$ cat src/rtl/shift_taps_pkg.sv
// Shared definitions for the shift-register tap filter.
//   TAP_W / COEF_W / PROD_W / PAIR_W / SUM_W : datapath widths per pipeline stage
//   coef_t   : signed 9-bit tap weight
//   sat_u8() : clamps a signed stage-3 result into the unsigned 8-bit output range
package shift_taps_pkg;

  localparam int TAP_W  = 8;
  localparam int COEF_W = 9;
  localparam int PROD_W = 18;
  localparam int PAIR_W = 19;
  localparam int SUM_W  = 20;

  typedef logic signed [COEF_W-1:0] coef_t;
  typedef logic signed [PROD_W-1:0] prod_t;
  typedef logic signed [PAIR_W-1:0] pair_t;
  typedef logic signed [SUM_W-1:0]  sum_t;

  function automatic logic [TAP_W-1:0] sat_u8(input sum_t v);
    logic [TAP_W-1:0] r;
    if (v < sum_t'(0))
      r = '0;
    else if (v > sum_t'(255))
      r = '1;
    else
      r = v[TAP_W-1:0];
    return r;
  endfunction

endpackage

$ cat src/rtl/shift_taps_fifo.sv
// First-word-fall-through FIFO for filtered samples.
//   i_clk, i_rst_n : clock, asynchronous active-low reset
//   i_flush        : synchronous clear of pointers and count
//   i_push, i_data : write request; accepted when not full, or when full and
//                    a pop happens in the same cycle
//   i_pop          : read request; ignored when empty
//   o_data/o_valid : head entry (zero while empty) and non-empty flag
//   o_full         : all DEPTH entries occupied
//   o_count        : current occupancy
module shift_taps_fifo #(
  parameter int W     = 8,
  parameter int DEPTH = 4,
  localparam int AW   = $clog2(DEPTH),
  localparam int CW   = AW + 1
) (
  input  logic          i_clk,
  input  logic          i_rst_n,
  input  logic          i_flush,
  input  logic          i_push,
  input  logic [W-1:0]  i_data,
  input  logic          i_pop,
  output logic [W-1:0]  o_data,
  output logic          o_valid,
  output logic          o_full,
  output logic [CW-1:0] o_count
);

  logic [W-1:0]  r_mem [DEPTH];
  logic [AW-1:0] r_wr_ptr;
  logic [AW-1:0] r_rd_ptr;
  logic [CW-1:0] r_count;

  logic w_do_pop;
  logic w_do_push;

  assign o_valid   = (r_count != '0);
  assign o_full    = (r_count == CW'(DEPTH));
  assign o_count   = r_count;
  assign o_data    = o_valid ? r_mem[r_rd_ptr] : '0;
  assign w_do_pop  = i_pop && o_valid;
  // A full FIFO still takes a write when the head leaves in the same cycle.
  assign w_do_push = i_push && (!o_full || w_do_pop);

  always_ff @(posedge i_clk) begin
    if (w_do_push) r_mem[r_wr_ptr] <= i_data;
  end

  always_ff @(posedge i_clk or negedge i_rst_n) begin
    if (!i_rst_n) begin
      r_wr_ptr <= '0;
      r_rd_ptr <= '0;
      r_count  <= '0;
    end else if (i_flush) begin
      r_wr_ptr <= '0;
      r_rd_ptr <= '0;
      r_count  <= '0;
    end else begin
      if (w_do_push) r_wr_ptr <= r_wr_ptr + 1'b1;
      if (w_do_pop)  r_rd_ptr <= r_rd_ptr + 1'b1;
      case ({w_do_push, w_do_pop})
        2'b10:   r_count <= r_count + 1'b1;
        2'b01:   r_count <= r_count - 1'b1;
        default: r_count <= r_count;
      endcase
    end
  end

endmodule

$ cat src/rtl/shift_taps_filter.sv
// Weighted 4-tap filter fed by a tapped shift register.
// One cycle after each shift strobe the four tap values (post-shift contents)
// enter a 3-stage pipeline: products, pairwise sums, total + round + shift +
// saturate. Results queue in an output FIFO; stall throttles the shift strobe
// so that everything in flight always fits in that FIFO.
//   clk, rst_n          : clock, asynchronous active-low reset
//   flush               : synchronous clear of fill count, pipeline, FIFO, overflow
//   shift               : shift strobe (same one the shift register sees)
//   tap_one..sr_out     : 8-bit tap values
//   stall               : upstream must hold shift low while this is high
//   out_data, out_valid : filtered sample and its valid flag
//   out_ready           : consumer ready
//   overflow            : sticky, a finished sample was dropped
//
// Output handshake: a sample transfers on every rising edge where out_valid
// and out_ready are both high. out_valid never depends on out_ready, and
// out_data is held stable while out_valid is high and out_ready is low.
module shift_taps_filter
  import shift_taps_pkg::*;
#(
  parameter int    SR_DEPTH   = 64,
  parameter coef_t COEF0      = 9'sd1,
  parameter coef_t COEF1      = 9'sd1,
  parameter coef_t COEF2      = 9'sd1,
  parameter coef_t COEF3      = 9'sd1,
  parameter int    OUT_SHIFT  = 2,
  parameter int    FIFO_DEPTH = 4
) (
  input  logic             clk,
  input  logic             rst_n,
  input  logic             flush,
  input  logic             shift,
  input  logic [TAP_W-1:0] tap_one,
  input  logic [TAP_W-1:0] tap_two,
  input  logic [TAP_W-1:0] tap_three,
  input  logic [TAP_W-1:0] sr_out,
  output logic             stall,
  output logic [TAP_W-1:0] out_data,
  output logic             out_valid,
  input  logic             out_ready,
  output logic             overflow
);

  localparam int FILL_W = $clog2(SR_DEPTH + 1);
  localparam int CNT_W  = $clog2(FIFO_DEPTH) + 1;
  localparam int OCC_W  = CNT_W + 1;

  localparam logic [FILL_W-1:0] FILL_MAX  = FILL_W'(SR_DEPTH);
  localparam logic [FILL_W-1:0] FILL_LAST = FILL_W'(SR_DEPTH - 1);
  localparam logic [OCC_W-1:0]  STALL_AT  = OCC_W'(FIFO_DEPTH - 1);
  // Half an LSB of the shifted result; zero when no shift is applied.
  localparam sum_t              ROUND     = sum_t'((2 ** OUT_SHIFT) / 2);

  logic              r_shift_q;
  logic [FILL_W-1:0] r_fill_cnt;
  logic              r_s1_v;
  logic              r_s2_v;
  logic              r_s3_v;
  logic              r_overflow;
  prod_t             r_p0, r_p1, r_p2, r_p3;
  pair_t             r_pa, r_pb;
  logic [TAP_W-1:0]  r_s3_data;

  logic              w_keep;
  sum_t              w_total;
  sum_t              w_rounded;
  sum_t              w_shifted;
  logic              w_fifo_full;
  logic [CNT_W-1:0]  w_fifo_count;
  logic              w_pop;
  logic              w_drop;
  logic [OCC_W-1:0]  w_occ;

  // The sample captured on this edge counts as shift number fill_cnt+1; the
  // window is complete once that reaches SR_DEPTH, so the SR_DEPTH-th shift
  // is the first one that produces an output.
  assign w_keep = r_shift_q && (r_fill_cnt >= FILL_LAST);

  assign w_total   = sum_t'(r_pa) + sum_t'(r_pb);
  assign w_rounded = w_total + ROUND;
  assign w_shifted = w_rounded >>> OUT_SHIFT;

  assign w_pop  = out_valid && out_ready;
  assign w_drop = r_s3_v && w_fifo_full && !w_pop;

  // Everything already committed to land in the FIFO, including the strobe
  // that is about to be sampled as shift_q.
  assign w_occ = OCC_W'(w_fifo_count) + OCC_W'(r_shift_q) + OCC_W'(r_s1_v)
               + OCC_W'(r_s2_v) + OCC_W'(r_s3_v);
  assign stall    = (w_occ >= STALL_AT);
  assign overflow = r_overflow;

  // Control: strobe delay, fill count, stage valids, sticky overflow.
  always_ff @(posedge clk or negedge rst_n) begin
    if (!rst_n) begin
      r_shift_q  <= 1'b0;
      r_fill_cnt <= '0;
      r_s1_v     <= 1'b0;
      r_s2_v     <= 1'b0;
      r_s3_v     <= 1'b0;
      r_overflow <= 1'b0;
    end else if (flush) begin
      r_shift_q  <= 1'b0;
      r_fill_cnt <= '0;
      r_s1_v     <= 1'b0;
      r_s2_v     <= 1'b0;
      r_s3_v     <= 1'b0;
      r_overflow <= 1'b0;
    end else begin
      r_shift_q <= shift;
      r_s1_v    <= w_keep;
      r_s2_v    <= r_s1_v;
      r_s3_v    <= r_s2_v;
      if (r_shift_q && (r_fill_cnt != FILL_MAX))
        r_fill_cnt <= r_fill_cnt + 1'b1;
      if (w_drop)
        r_overflow <= 1'b1;
    end
  end

  // Datapath: each stage loads only when the stage before it holds a sample.
  always_ff @(posedge clk or negedge rst_n) begin
    if (!rst_n) begin
      r_p0      <= '0;
      r_p1      <= '0;
      r_p2      <= '0;
      r_p3      <= '0;
      r_pa      <= '0;
      r_pb      <= '0;
      r_s3_data <= '0;
    end else begin
      if (r_shift_q) begin
        r_p0 <= prod_t'($signed({1'b0, tap_one}))   * prod_t'(COEF0);
        r_p1 <= prod_t'($signed({1'b0, tap_two}))   * prod_t'(COEF1);
        r_p2 <= prod_t'($signed({1'b0, tap_three})) * prod_t'(COEF2);
        r_p3 <= prod_t'($signed({1'b0, sr_out}))    * prod_t'(COEF3);
      end
      if (r_s1_v) begin
        r_pa <= pair_t'(r_p0) + pair_t'(r_p1);
        r_pb <= pair_t'(r_p2) + pair_t'(r_p3);
      end
      if (r_s2_v)
        r_s3_data <= sat_u8(w_shifted);
    end
  end

  shift_taps_fifo #(
    .W     (TAP_W),
    .DEPTH (FIFO_DEPTH)
  ) u_fifo (
    .i_clk   (clk),
    .i_rst_n (rst_n),
    .i_flush (flush),
    .i_push  (r_s3_v),
    .i_data  (r_s3_data),
    .i_pop   (w_pop),
    .o_data  (out_data),
    .o_valid (out_valid),
    .o_full  (w_fifo_full),
    .o_count (w_fifo_count)
  );

endmodule
$ cat config.mk
export PLATFORM = ihp-sg13g2
export DESIGN_NAME = shift_taps_filter
export DESIGN_NICKNAME = d
export VERILOG_FILES = /design/src/rtl/shift_taps_pkg.sv /design/src/rtl/shift_taps_fifo.sv /design/src/rtl/shift_taps_filter.sv
export SDC_FILE = /design/constraint.sdc
export NUM_CORES = 1
export LEC_CHECK = 0
export BUFFER_PORTS_ARGS = -buffer_cell sg13g2_buf_2
export CAP_MARGIN = 20
export CORE_UTILIZATION = 50
export CTS_BUF_LIST = sg13g2_buf_8
export CTS_CLUSTER_SIZE = 5
export DETAILED_ROUTE_END_ITERATION = 8
export PLACE_DENSITY = 0.7
export SLEW_MARGIN = 20
export SYNTH_ARGS = -nofsm -noshare
export SYNTH_HDL_FRONTEND = slang
export SYNTH_SLANG_ARGS = --single-unit
$ cat constraint.sdc
create_clock -name clk -period 1.4 [get_ports clk]
set_input_delay 0.35 -clock clk [delete_from_list [all_inputs] [get_ports clk]]
set_output_delay 0.35 -clock clk [all_outputs]
set_load 0.02 [all_outputs]
---- Word-level counts from Yosys, hierarchy flattened ----
Memory sizes are Yosys's and may differ from the RTL's.
Cells that the tools add are included.
word-level totals
  bits in registers ....................... 77
  bits in writable memories ............... 32
  logic and storage cells ................. 73
  memories kept ........................... 1
memories
  name          depth  bits a word  rd ports  clocked after memory_dff  wr ports  line                   text
  u_fifo.r_mem  4      8            1         0                         1         shift_taps_fifo.sv:28  logic [W-1:0] r_mem [DEPTH];
cells by class
  add/subtract/negate cells ............... 13
  $lt $le $gt $ge ......................... 4
  eq/ne operators ......................... 4
  multiplexer cells ....................... 19
  reduce and logical (&&, ||, !) cells .... 16
operator list
  kind                                                         count
  2-to-1 mux 8 bit                                             3
  adder 8 x 8 -> 9 bit                                         2
  2-to-1 mux 7 bit                                             2
  adder 4 x 1 -> 4 bit                                         3
  adder 10 x 2 -> 11 bit (second input constant)               1
  adder 9 x 9 -> 10 bit                                        1
  > comparator 9 x 8 -> 1 bit (second input constant)          1
  less-than comparator 9 x 1 -> 1 bit (second input constant)  1
  2-to-1 mux 1 bit                                             8
  2-to-1 mux 2 bit                                             4
  nonzero test 2 bit                                           4
  adder 7 x 1 -> 7 bit (second input constant)                 1
  >= comparator 7 x 6 -> 1 bit (second input constant)         1
  logical AND 1 bit                                            7
  inequality test 7 bit (second input constant)                1
  case mux 3 bit (2 select lines)                              1
  nonzero test 3 bit                                           2
  adder 2 x 1 -> 2 bit (second input constant)                 2
  adder 3 x 1 -> 4 bit                                         1
  >= comparator 4 x 2 -> 1 bit (second input constant)         1
  adder 3 x 1 -> 3 bit (second input constant)                 1
  == test 3 bit (second input constant)                        1
  2-to-1 mux 3 bit                                             1
  subtractor 3 x 1 -> 3 bit (second input constant)            1
  other kinds (4)                                              5

---- Longest topological paths before layout ----
Gate-level depths: netlist of the first run.
  depth in word-level cells ............... 8
  mapped depth ............................ 9
  depth with buffers taken out ............ 7

---- Modules after synthesis ----
A second synthesis of the first run with hierarchy kept.
unflattened totals
  cells, all modules ...................... 601
  area total of the unflattened synthesis .. 11076.5 µm²
by module, submodules not included
  module             times used  cells each  area each (µm²)  sequential area each (µm²)
  shift_taps_filter  1           463         7665.4           3429.2
  shift_taps_fifo    1           138         3411.1           1910.6

---- Worst setup path before layout of the first run ----
No wires, ideal clock.
  path type ............................... flip-flop to output port
  start point ............................. register u_fifo.r_rd_ptr[0]
  end point ............................... output port out_data[0]
  arrival time ............................ 0.881 ns
  required time ........................... 1.050 ns
  slack ................................... 0.169 ns
  cell stages (with the launch flop) ...... 4
  cell sequence ........................... dfrbpq_1 > buf_1 > mux4_1 > nor2b_1
on the way
  word-level cells in the longest chain between the ends .. 2
ends and longest elaborated chain
  item                    line                     text
  start, declared         shift_taps_fifo.sv:30    logic [AW-1:0] r_rd_ptr;
  start signal, assigned  shift_taps_fifo.sv:59    if (w_do_pop) r_rd_ptr <= r_rd_ptr + 1'b1;
  memory (4 x 8 bit)      --
  2-to-1 mux 8 bit        shift_taps_fifo.sv:39    assign o_data = o_valid ? r_mem[r_rd_ptr] : '0;
  end, declared           shift_taps_filter.sv:38  output logic [TAP_W-1:0] out_data,
Every way passes these cells.

---- Worst setup path after layout of the first run ----
  start point ............................. register r_p1[0]
  end point ............................... register r_pa[7]
on the way
  word-level cells in the longest chain between the ends .. 1
ends and longest elaborated chain
  item                    line                      text
  start, declared         shift_taps_filter.sv:60   prod_t r_p0, r_p1, r_p2, r_p3;
  start signal, assigned  shift_taps_filter.sv:134  r_p1 <= prod_t'($signed({1'b0, tap_two})) * prod_t'(COEF1);
  adder 8 x 8 -> 9 bit    shift_taps_filter.sv:139  r_pa <= pair_t'(r_p0) + pair_t'(r_p1);
  end signal, assigned    shift_taps_filter.sv:139
  end, declared           shift_taps_filter.sv:61   pair_t r_pa, r_pb;
Every way passes these cells.
A chain may end at the register's enable or synchronous reset.

==> run_results.csv, run 1 <==
group,metric,value,unit
outcome,status,"complete, but fails checks",
outcome,violations,"max-fanout violations",
synth,synth_top_area_share,48.8,%
die,initial_core_util,51.7,%
power,leakagePower,630,nW
detailed_routing,routed_wl,16100,um
min_path,min_path_cells,2,
timing,worst_slack,0.0920,ns
timing,hold_violations,0,
place,globalplace.congestion,0.495,
min_path,hp-class,"primary input to flip-flop",
global_routing,grt_usage,6.65,%
power,p_per_area,568,nW/um^2
die,die_h,183,um
setup_path,timing.reg2reg.setup_slack,0.09,ns
synth,avgSynthCellArea,18.0,um^2
detailed_routing,drc,0,
min_path,hold_start,"flush",
timing,min_period_over_period,93.4,%
timing,max_freq,765,MHz
setup_path,worst-setup-path-type,"flip-flop to flip-flop",
timing,worst_pin_slew,0.469,ns
die,pin_count,48,
die,taps,0,
place,dpl_cell_area,11600,um^2
detailed_routing,drtAntennaViolNets,0,
synth,ys_warn_count,1,
setup_path,path_max_fanout,5,
timing,slew_headroom,81.3,%
die,core,21200,um^2
detailed_routing,vias,4394,
timing,drv_fanout,1,
cells_and_area,fin_area,12200,um^2
setup_path,critPathArrivalTime,1.42,ns
global_routing,grt_pass1_vias,4459,
die,dieArea,33500,um^2
setup_path,reg2reg_depth,7,
setup_path,start_kind,"flip-flop",
place,hpwl,12500,um
detailed_routing,via_per_inst,6.04,
setup_path,cp_data_required_time,1.51,ns
synth,ys_seq_area_share,48.8,%
clocking,cts-buffers-inserted,17,
die,die_w,183,um
setup_path,r2r-end,"r_pa[7]$_DFFE_PN0P_",
synth,netlist_area,10900,um^2
cells_and_area,utilization,57.7,%
power,irDropWorstVdd,0.0103,V
clocking,cts_tree,"done",
die,rows,38,
clocking,ctsHoldBuffers,0,
power,total_power,6.93,mW
timing,slew_viol_final,0,
global_routing,antenna_found_initial,0,
timing,clock_skew,0.00395,ns
clocking,clk_pin_slew_worst_paths,0.03,ns
timing,setup_violations,0,
clocking,cts.path.max_buffers,2,
global_routing,grt_start_max_net_pins,17,
synth,ys_types,36,
detailed_routing,drt_iter0_drc,161,
detailed_routing,first_pass_iters,4,
setup_path,worstReg2RegStart,"r_p1[0]$_DFFE_PN0P_",
synth,netlist_top_cells_area,"dfrbpq_1 (49%), mux2_1 (11%), xnor2_1 (4.6%)",
synth,ys_ff_latch,109,
cells_and_area,final_nets,763,
setup_path,endpoint_kind,"flip-flop",
cells_and_area,area_growth,11.6,%
clocking,cts-root-buf,"buf_8",
clocking,htree_levels,4,
detailed_routing,wire_per_inst,22.1,um
place,io_buffers,47,
global_routing,grt_overflow_total,0,
timing,fin_setup_tns,0,ns
synth,synthCells,608,
place,post-place-ws,0.0502,ns
flow_run,maxCapViolations,0,
cells_and_area,num_antenna_cells,0,
min_path,worstHoldEndpoint,"overflow$_DFFE_PN0P_",
timing,min_period,1.31,ns
synth,synth_top_cell_by_area,"dfrbpq_1",
clocking,cts_sinks,109,
cells_and_area,drive_gt1_share,12.8,%
global_routing,grt_pass1_wl,26300,um
clocking,clkLatencyLatePin,0.23,ns
==> cell type report <==
cell class	count	area (um^2)
clock buffers	17	401
clock inverters	3	16.3
fillers	1095	8950
inverters	17	103
multi-input cells	433	5100
flip-flops and latches	109	5350
tie cells	32	232
repair buffers	116	1010
==> layout by cell type, fill, tap and decap left out, drive strengths merged, types with 3 or more instances in the layout <==
cell type	instances
a221oi	5
nor3	15
a21o	8
dfrbpq	109
nand4	8
or2	4
and3	5
or3	3
xnor2	35
tiehi	32
nor2b	18
mux4	8
a21oi	36
nand3	20
a22oi	9
mux2	65
nand3b	8
o21ai	47
nand2	39
buf	133
nor2	56
nand2b	7
xor2	22
and2	10
inv	20
==> kinds of logic after synthesis <==
group           count (synthesis)  synth area share (%)
buf+inv                        65                  4.81
other cells                     1                0.0663
xor+xnor                       57                  7.56
mux                            73                  13.6
compound gates                105                  9.41
flops                         109                  48.8
simple gates                  198                  15.8
==> worst max-delay path by stage <==
stage          cells after the start                       end                      startpoint  slack, ns
2_1_floorplan                      3               out_data[0]  u_fifo.r_rd_ptr[0]$_DFFE_PN0P_       0.17
3_3_place_gp                       7  r_s3_data[6]$_DFFE_PN0P_             r_pa[3]$_DFFE_PN0P_       0.09
3_5_place_dp                       7       r_pb[7]$_DFFE_PN0P_             r_p2[2]$_DFFE_PN0P_       0.05
4_1_cts                            5               out_data[1]   u_fifo.o_count[1]$_DFFE_PN0P_       0.01
5_1_grt                            8  r_s3_data[6]$_DFFE_PN0P_             r_pa[3]$_DFFE_PN0P_     -0.005
6_report                           7       r_pa[7]$_DFFE_PN0P_             r_p1[0]$_DFFE_PN0P_       0.09
==> worst max-delay path: stages (launching register included) <==
cell	delay (ns)
dfrbpq_1	0.21
a21o_1	0.14
a21oi_2	0.12
a21o_1	0.14
a21oi_1	0.13
o21ai_1	0.15
a21oi_1	0.09
or4_1	0.20
==> per-layer routing <==
layer / vias to the layer above / global-route usage (%) / part of all wire, % / routed length, um
Metal2: 1927 / 16.7 / 54 / 8720
Metal3: 74 / 10.5 / 44 / 7050
Metal4: 0 / 0.0403 / 2.0 / 323
Metal5: - / 0 / 0 / 0
Metal1: 2393 / - / - / -
==> state kept, by name, summed over array words and instances (netlist names) <==
| signal | flops |
|---|---|
| r_s1_v | 1 |
| r_p0 | 8 |
| r_s2_v | 1 |
| r_s3_v | 1 |
| r_s3_data | 8 |
| r_p1 | 8 |
| u_fifo.r_mem | 32 |
| r_p2 | 8 |
| r_pa | 9 |
| r_p3 | 8 |
| overflow | 1 |
| u_fifo.r_rd_ptr | 2 |
| r_shift_q | 1 |
| r_pb | 9 |
| u_fifo.o_count | 3 |
| r_fill_cnt | 7 |
| u_fifo.r_wr_ptr | 2 |
==> cells in the mapped netlist, drive strengths merged <==
cell type	instances
mux2	65
and4	2
and2	10
nor3	15
nand2	39
tiehi	1
a21oi	36
or2	4
or3	3
o21ai	47
mux4	8
xnor2	35
nand2b	7
a221oi	5
buf	48
nor2b	18
inv	17
nand3	20
a22oi	9
dfrbpq	109
nor4	2
xor2	22
nand3b	8
nand4	8
a21o	8
and3	5
nor2	56
or4	1
==> stage by stage <==
step	std cells	hold WS [ns]
final	727	0.238
after global routing	727	0.220
after CTS	717	0.222
after detailed placement	697	0.280
after global placement	697	0.283
after floorplan	639	0.285
==> timing repair <==
| item | in CTS | in global routing |
|---|---|---|
| resized for setup | 6 | 12 |
| endpoints found under the setup margin | 9 | 20 |
| setup buffers | 0 | 10 |
| endpoints found under the hold margin | 0 | 0 |
| pin swaps | 1 | 6 |
==> report_power, final <==
part | internal (mW) | switching (mW) | total [mW]
Combinational | 0.375 | 0.347 | 0.722
Sequential | 4.44 | 0.169 | 4.61
Clock | 0.891 | 0.708 | 1.60
Total | 5.71 | 1.22 | 6.93
No activity file was read; power rests on OpenSTA's default activity.
==> run 2, diff against run 1 <==
--- a/config.mk
+++ b/config.mk
@@ -15,4 +15,5 @@
 export SLEW_MARGIN = 20
 export SYNTH_ARGS = -nofsm -noshare
 export SYNTH_HDL_FRONTEND = slang
+export SYNTH_HIERARCHICAL = 1
 export SYNTH_SLANG_ARGS = --single-unit
==> run 2 against run 1 <==
The run ends with max-fanout violations, negative setup slack unresolved. Clock skew is essentially flat. Largest cell class unchanged. Worst hold slack gained 0.031 ns. Critical endpoint is now r_s3_data[5]$_DFFE_PN0P_. Non-clock buffer count up 13. Sequential power about the same. Sequential share of layout area down 1.3 points. Clock power increased by 4%. Total power up 2.1%.
==> run_results.csv, run 2 <==
group,metric,value,unit
outcome,status,"complete, but fails checks",
outcome,violations,"max-fanout violations, negative setup slack",
flow_run,maxCapViolations,0,
synth,ys_seq_area_share,48.2,%
die,rows,39,
setup_path,r2r-end,"r_s3_data[5]$_DFFE_PN0P_",
place,globalplace.congestion,0.491,
synth,synth_flop_cell,"dfrbpq_1",
setup_path,cp_slowest_stage_delay,0.21,ns
detailed_routing,drt_iter0_drc,293,
clocking,ctsHoldBuffers,0,
setup_path,endpoint_kind,"flip-flop",
cells_and_area,drive_gt1_share,14.8,%
setup_path,worstReg2RegStart,"r_pb[0]$_DFFE_PN0P_",
cells_and_area,largest_reg_flops,32,
synth,synthCells,601,
die,dieArea,33800,um^2
timing,slew_headroom,86.9,%
clocking,htree_levels,4,
power,irDropWorstVdd,0.0114,V
place,hpwl,13700,um
place,post-place-ws,-0.0147,ns
timing,min_period,1.41,ns
die,initial_core_util,50.7,%
timing,hold_slack,0.270,ns
clocking,clkLatencyLatePin,0.23,ns
cells_and_area,finalNonFillerCells,755,
detailed_routing,routed_wl,18000,um
cells_and_area,most-common-layout-cells,"dfrbpq_1 (102), mux2_1 (69), buf_1 (60)",
clocking,cts_sinks,109,
detailed_routing,wl_metal4,654,um
detailed_routing,wire_per_inst,23.8,um
cells_and_area,reg_top3,"u_fifo/r_mem x32, r_pa x9, r_pb x9",
synth,yosysMostFrequentCell,"dfrbpq_1",
setup_path,path_cells,"nand3_1 > buf_1 > a21oi_2 > or4_1 > a221oi_1 > a221oi_1 > nor4_1 > a221oi_1",
timing,min_period_over_period,101,%
setup_path,reg2reg_depth,8,
cells_and_area,num_antenna_cells,0,
synth,synth_top_cell_by_area,"dfrbpq_1",
die,taps,0,
detailed_routing,drtAntennaViolNets,0,
setup_path,cp_top_family,"compound AO/OA/AOI/OAI gates",
timing,rsz0062_at_grt,"true",
cells_and_area,top_register,"u_fifo/r_mem",
global_routing,grt_start_max_net_pins,17,
die,die_h,184,um
cells_and_area,utilization,57.6,%
timing,worst_slack,-0.00906,ns
min_path,hold_start,"shift",
global_routing,grt_overflow_total,0,
setup_path,critPathArrivalTime,1.51,ns
cells_and_area,layout_commonest_cell,"dfrbpq_1",
die,die_w,184,um
synth,netlist_area,11100,um^2
timing,setup_violations,1,
synth,netlist_top_cells_area,"dfrbpq_1 (48%), mux2_1 (11%), xnor2_1 (4.7%)",
synth,ys_warn_count,4,
setup_path,timing.reg2reg.setup_slack,-0.009,ns
setup_path,cpMaxStageDelayCell,"dfrbpq_1",
min_path,worstHoldEndpoint,"r_shift_q$_DFF_PN0_",
cells_and_area,final_nets,781,
global_routing,grt_pass1_wl,29100,um
setup_path,path_max_fanout,6,
min_path,min_path_cells,2,
synth,ys_ff_latch,109,
die,core,21900,um^2
global_routing,antenna_found_initial,0,
timing,drv_fanout,1,
detailed_routing,wl_metal3,7370,um
timing,slew_viol_final,0,
detailed_routing,first_pass_iters,4,
setup_path,cpMostUsedCell,"a221oi_1",
timing,max_freq,710,MHz
setup_path,start_kind,"flip-flop",
setup_path,cp_data_required_time,1.50,ns
cells_and_area,fin_area,12600,um^2
cells_and_area,area_growth,13.7,%
detailed_routing,via_per_inst,6.08,
synth,ys_types,38,
clocking,cts_tree,"done",
setup_path,crit_buf_inv,1,
die,pin_count,48,
setup_path,worst-setup-path-type,"flip-flop to flip-flop",
global_routing,grt_pass1_vias,4732,
place,dpl.cell_count,711,
synth,synth_top_area_share,48.2,%
detailed_routing,drc,0,
timing,worst_pin_slew,0.328,ns
clocking,cts-root-buf,"buf_8",
clocking,clk_pin_slew_worst_paths,0.04,ns
timing,hold_violations,0,
synth,avgSynthCellArea,18.4,um^2
timing,clock_skew,0.00416,ns
setup_path,crit_start,"r_pb[0]$_DFFE_PN0P_",
place,io_buffers,47,
min_path,hp-class,"primary input to flip-flop",
clocking,cts-buffers-inserted,17,
synth,netlist_top_cells_count,"dfrbpq_1 (109), mux2_1 (69), nor2_1 (47)",
clocking,cts.path.max_buffers,2,
place,dpl_cell_area,11900,um^2
detailed_routing,metal2_length,9960,um
power,leakagePower,652,nW
power,p_per_area,562,nW/um^2
detailed_routing,vias,4592,
global_routing,grt_usage,7.29,%
[run 2: cell count changes after synthesis, moves of 4 or more]
cell,previous run,this run
mux2_1,64,69
nand3_1,20,15
buf_4,1,5
nor2b_1,17,9
buf_1,36,21
o21ai_1,47,29
or2_1,4,11
nand2b_1,7,2
inv_1,17,27
a221oi_1,5,12
nor2_1,56,47
and2_1,9,25
[run 2: worst max-delay path by stage]
stage	slack [ns]	cells past startpoint	to
6_report	-0.009	8	r_s3_data[5]$_DFFE_PN0P_
4_1_cts	-0.009	6	stall
3_3_place_gp	0.02	8	r_s3_data[5]$_DFFE_PN0P_
2_1_floorplan	-0.07	9	r_s3_data[5]$_DFFE_PN0P_
5_1_grt	-0.11	6	stall
3_5_place_dp	-0.01	9	r_s3_data[6]$_DFFE_PN0P_
[run 2: layer usage]
metal / global-route usage (%) / share of wire [%]
Metal2: 19.1 / 55
Metal3: 10.9 / 41
Metal4: 0.0266 / 3.6
Metal5: 0 / 0.083
[run 2: cells by family after synthesis]
family | share of synthesized area [%]
other | 0.0655
DFF | 48.2
buffers and inverters | 5.23
muxes | 14.1
xor gates and xnor gates | 7.60
AOI/OAI and AO/OA | 9.20
and+or+nand+nor | 15.6
[run 2: cell type report]
| cell class | count | area (um^2) |
|---|---|---|
| multi-input combinational | 428 | 5200 |
| sequential | 109 | 5350 |
| clock inverter | 13 | 70.8 |
| fill | 1144 | 9270 |
| clock buffer | 17 | 401 |
| tie | 32 | 232 |
| inverter | 27 | 147 |
| timing repair buffer | 129 | 1190 |
[run 2: repair_timing]
action / CTS / global route
setup endpoints to repair: 10 / 19
pin swaps: 4 / 16
gates cloned: 0 / 0
setup buffers: 3 / 11
gates resized for setup: 8 / 22
[run 2: where the power goes]
group | total [mW] | internal [mW] | switching (mW)
logic | 0.801 | 0.415 | 0.386
registers | 4.61 | 4.45 | 0.161
clock network | 1.67 | 0.914 | 0.755
[run 2: worst register-to-register path: cells and delay by family, from the launching register on]
kind / cells / stage delay (ns)
buffers and inverters: 1 / 0.09
AO/OA/AOI/OAI: 4 / 0.50
AND/OR/NAND/NOR: 3 / 0.47
flip-flops: 1 / 0.21
[run 2: metrics by stage]
step	power, mW	setup TNS, ns
4_1_cts	7.08	-0.00949
2_1_floorplan	5.20	-0.0941
3_3_place_gp	5.37	0
6_report	7.08	-0.00906
5_1_grt	7.35	-0.509
3_5_place_dp	5.40	-0.0147
==> run 3, diff against run 2 <==
--- a/config.mk
+++ b/config.mk
@@ -12,6 +12,7 @@
 export CTS_CLUSTER_SIZE = 5
 export DETAILED_ROUTE_END_ITERATION = 8
 export PLACE_DENSITY = 0.7
+export RECOVER_POWER = 25
 export SLEW_MARGIN = 20
 export SYNTH_ARGS = -nofsm -noshare
 export SYNTH_HDL_FRONTEND = slang
==> run 3 against run 2 <==
The flow still finishes with violations (max-fanout violations, negative setup slack). Via count rose by 0.17%. Clock power hardly changed. Setup slack hardly changed. Flip-flop and latch count is the same. Fmax stayed put. Cell area fell by 0.30%. Non-clock buffer count is the same. Final cell count unchanged. Clock skew about the same. Sequential share of layout area up 0.13 points. Wire length about the same. Sequential power about the same. Largest cell class unchanged. Highest routed layer unchanged.
==> run_results.csv, run 3 (synthesis gave the netlist of run 2 again) <==
group,metric,value,unit
outcome,status,"complete, but fails checks",
outcome,violations,"max-fanout violations, negative setup slack",
timing,min_period,1.41,ns
global_routing,grt_usage,7.29,%
cells_and_area,num_antenna_cells,0,
die,pin_count,48,
power,p_int,5.77,mW
clocking,cts.path.max_buffers,2,
cells_and_area,final_nets,781,
global_routing,grt_util_metal2,19.1,%
clocking,htree_levels,4,
timing,min_period_over_period,101,%
cells_and_area,top_register,"u_fifo/r_mem",
cells_and_area,drive_gt1_share,14.2,%
cells_and_area,reg_top3,"u_fifo/r_mem x32, r_pa x9, r_pb x9",
setup_path,timing.reg2reg.setup_slack,-0.009,ns
setup_path,reg2reg_depth,8,
power,p_per_area,563,nW/um^2
clocking,cts_sinks,109,
detailed_routing,vias,4600,
cells_and_area,largest_reg_flops,32,
timing,worst_pin_slew,0.328,ns
clocking,cts-root-buf,"buf_8",
setup_path,cp_data_required_time,1.50,ns
power,total_power,7.07,mW
timing,slew_headroom,86.9,%
setup_path,worstReg2RegStart,"r_pb[0]$_DFFE_PN0P_",
power,p_clk_share,23.6,%
power,power_frac_seq,65.2,%
cells_and_area,layout_commonest_cell,"dfrbpq_1",
detailed_routing,first_pass_iters,4,
global_routing,grt_pass1_vias,4732,
global_routing,grt_overflow_total,0,
power,sw_frac_of_total,18.4,%
cells_and_area,fin_area,12600,um^2
global_routing,grt_busiest_layer,"Metal2",
global_routing,gr-usage-metal4,0.0266,%
power,switching_power,1.30,mW
cells_and_area,fillers,1149,
power,irDropWorstVdd,0.0115,V
setup_path,crit_start,"r_pb[0]$_DFFE_PN0P_",
die,die_w,184,um
min_path,hold_start,"shift",
timing,rsz0062_at_grt,"true",
flow_run,maxCapViolations,0,
cells_and_area,area_growth,13.3,%
timing,setup_violations,1,
detailed_routing,drc,0,
min_path,min_path_cells,2,
global_routing,grt_use_metal3,10.9,%
detailed_routing,via_per_inst,6.09,
power,p_comb_share,11.2,%
setup_path,endpoint_kind,"flip-flop",
cells_and_area,most-common-layout-cells,"dfrbpq_1 (102), mux2_1 (69), buf_1 (65)",
place,dpl_cell_area,11900,um^2
global_routing,antenna_found_initial,0,
detailed_routing,routed_wl,18000,um
timing,slew_viol_final,0,
global_routing,grt_start_max_net_pins,17,
die,dieArea,33800,um^2
die,taps,0,
global_routing,grt_pass1_wl,29100,um
timing,clock_skew,0.00414,ns
place,globalplace.congestion,0.491,
die,initial_core_util,50.7,%
die,rows,39,
clocking,clk_pin_slew_worst_paths,0.04,ns
setup_path,path_max_fanout,6,
timing,drv_fanout,1,
timing,worst_slack,-0.00906,ns
detailed_routing,wire_per_inst,23.9,um
detailed_routing,drt_iter0_drc,299,
timing,hold_violations,0,
clocking,clkLatencyLatePin,0.23,ns
clocking,cts_tree,"done",
clocking,cts-buffers-inserted,17,
setup_path,critPathArrivalTime,1.51,ns
die,core,21900,um^2
timing,max_freq,710,MHz
setup_path,worst-setup-path-type,"flip-flop to flip-flop",
die,die_h,184,um
place,hpwl,13700,um
power,leakagePower,653,nW
min_path,worstHoldEndpoint,"r_shift_q$_DFF_PN0_",
detailed_routing,drtAntennaViolNets,0,
place,io_buffers,47,
setup_path,r2r-end,"r_s3_data[5]$_DFFE_PN0P_",
min_path,hp-class,"primary input to flip-flop",
setup_path,start_kind,"flip-flop",
-- run 3: changes by cell type in the layout (fill, tap and decap cells not counted) --
cell   delta
buf_1     +5
buf_2     -3
buf_8     -2
-- run 3: critical path: stages, from the launching register on --
cell	delay [ns]
dfrbpq_1	0.21
nand3_1	0.09
buf_1	0.09
a21oi_2	0.07
or4_1	0.19
a221oi_1	0.20
a221oi_1	0.17
nor4_1	0.19
a221oi_1	0.06
-- run 3: power groups by stage --
stage / clock (mW) / combinational [mW] / sequential [mW]
6_report: 1.67 / 0.794 / 4.61
5_1_grt: 1.82 / 0.889 / 4.63
4_1_cts: 1.72 / 0.760 / 4.61
3_5_place_dp: 0 / 0.752 / 4.65
3_3_place_gp: 0 / 0.731 / 4.64
2_1_floorplan: 0 / 0.614 / 4.58
-- run 3: layout make-up --
| type | count | area [um^2] | area share, % |
|---|---|---|---|
| Sequential cell | 109 | 5350 | 42.6 |
| Multi-Input combinational cell | 428 | 5200 | 41.4 |
| Timing Repair Buffer | 129 | 1150 | 9.18 |
| Clock buffer | 17 | 401 | 3.19 |
| Tie cell | 32 | 232 | 1.85 |
| Inverter | 27 | 147 | 1.17 |
| Clock inverter | 13 | 70.8 | 0.564 |
-- run 3: routing by layer --
| metal | wire (um) | vias to the layer above |
|---|---|---|
| Metal1 | - | 2444 |
| Metal2 | 9950 | 2058 |
| Metal3 | 7390 | 96 |
| Metal4 | 656 | 2 |
| Metal5 | 15 | - |
-- run 3: worst max path at each step --
stage	cells past startpoint	to	slack, ns
final	8	r_s3_data[5]$_DFFE_PN0P_	-0.009
after floorplan	9	r_s3_data[5]$_DFFE_PN0P_	-0.07
after CTS	6	stall	-0.009
after detailed placement	9	r_s3_data[6]$_DFFE_PN0P_	-0.01
after global placement	8	r_s3_data[5]$_DFFE_PN0P_	0.02
after global routing	6	stall	-0.11
-- run 3: through the flow --
stage | worst slack, ns | instances | util [%] | hold WS [ns] | setup TNS (ns)
4_1_cts | -0.00949 | 744 | 56.7 | 0.252 | -0.00949
6_report | -0.00906 | 755 | 57.4 | 0.270 | -0.00906
5_1_grt | -0.109 | 755 | 57.4 | 0.243 | -0.509
2_1_floorplan | -0.0744 | 632 | - | 0.284 | -0.0941
3_3_place_gp | 0.0193 | 711 | 54.4 | 0.307 | 0
3_5_place_dp | -0.0147 | 711 | 54.4 | 0.304 | -0.0147
-- run 3: timing repair --
| action | 4_1_cts | 5_1_grt |
|---|---|---|
| gates resized for setup | 8 | 22 |
| endpoints found under the setup margin | 10 | 19 |
| setup buffers | 3 | 11 |
| cloned | 0 | 0 |
| hold buffers | 0 | 0 |
| pin swaps | 4 | 16 |
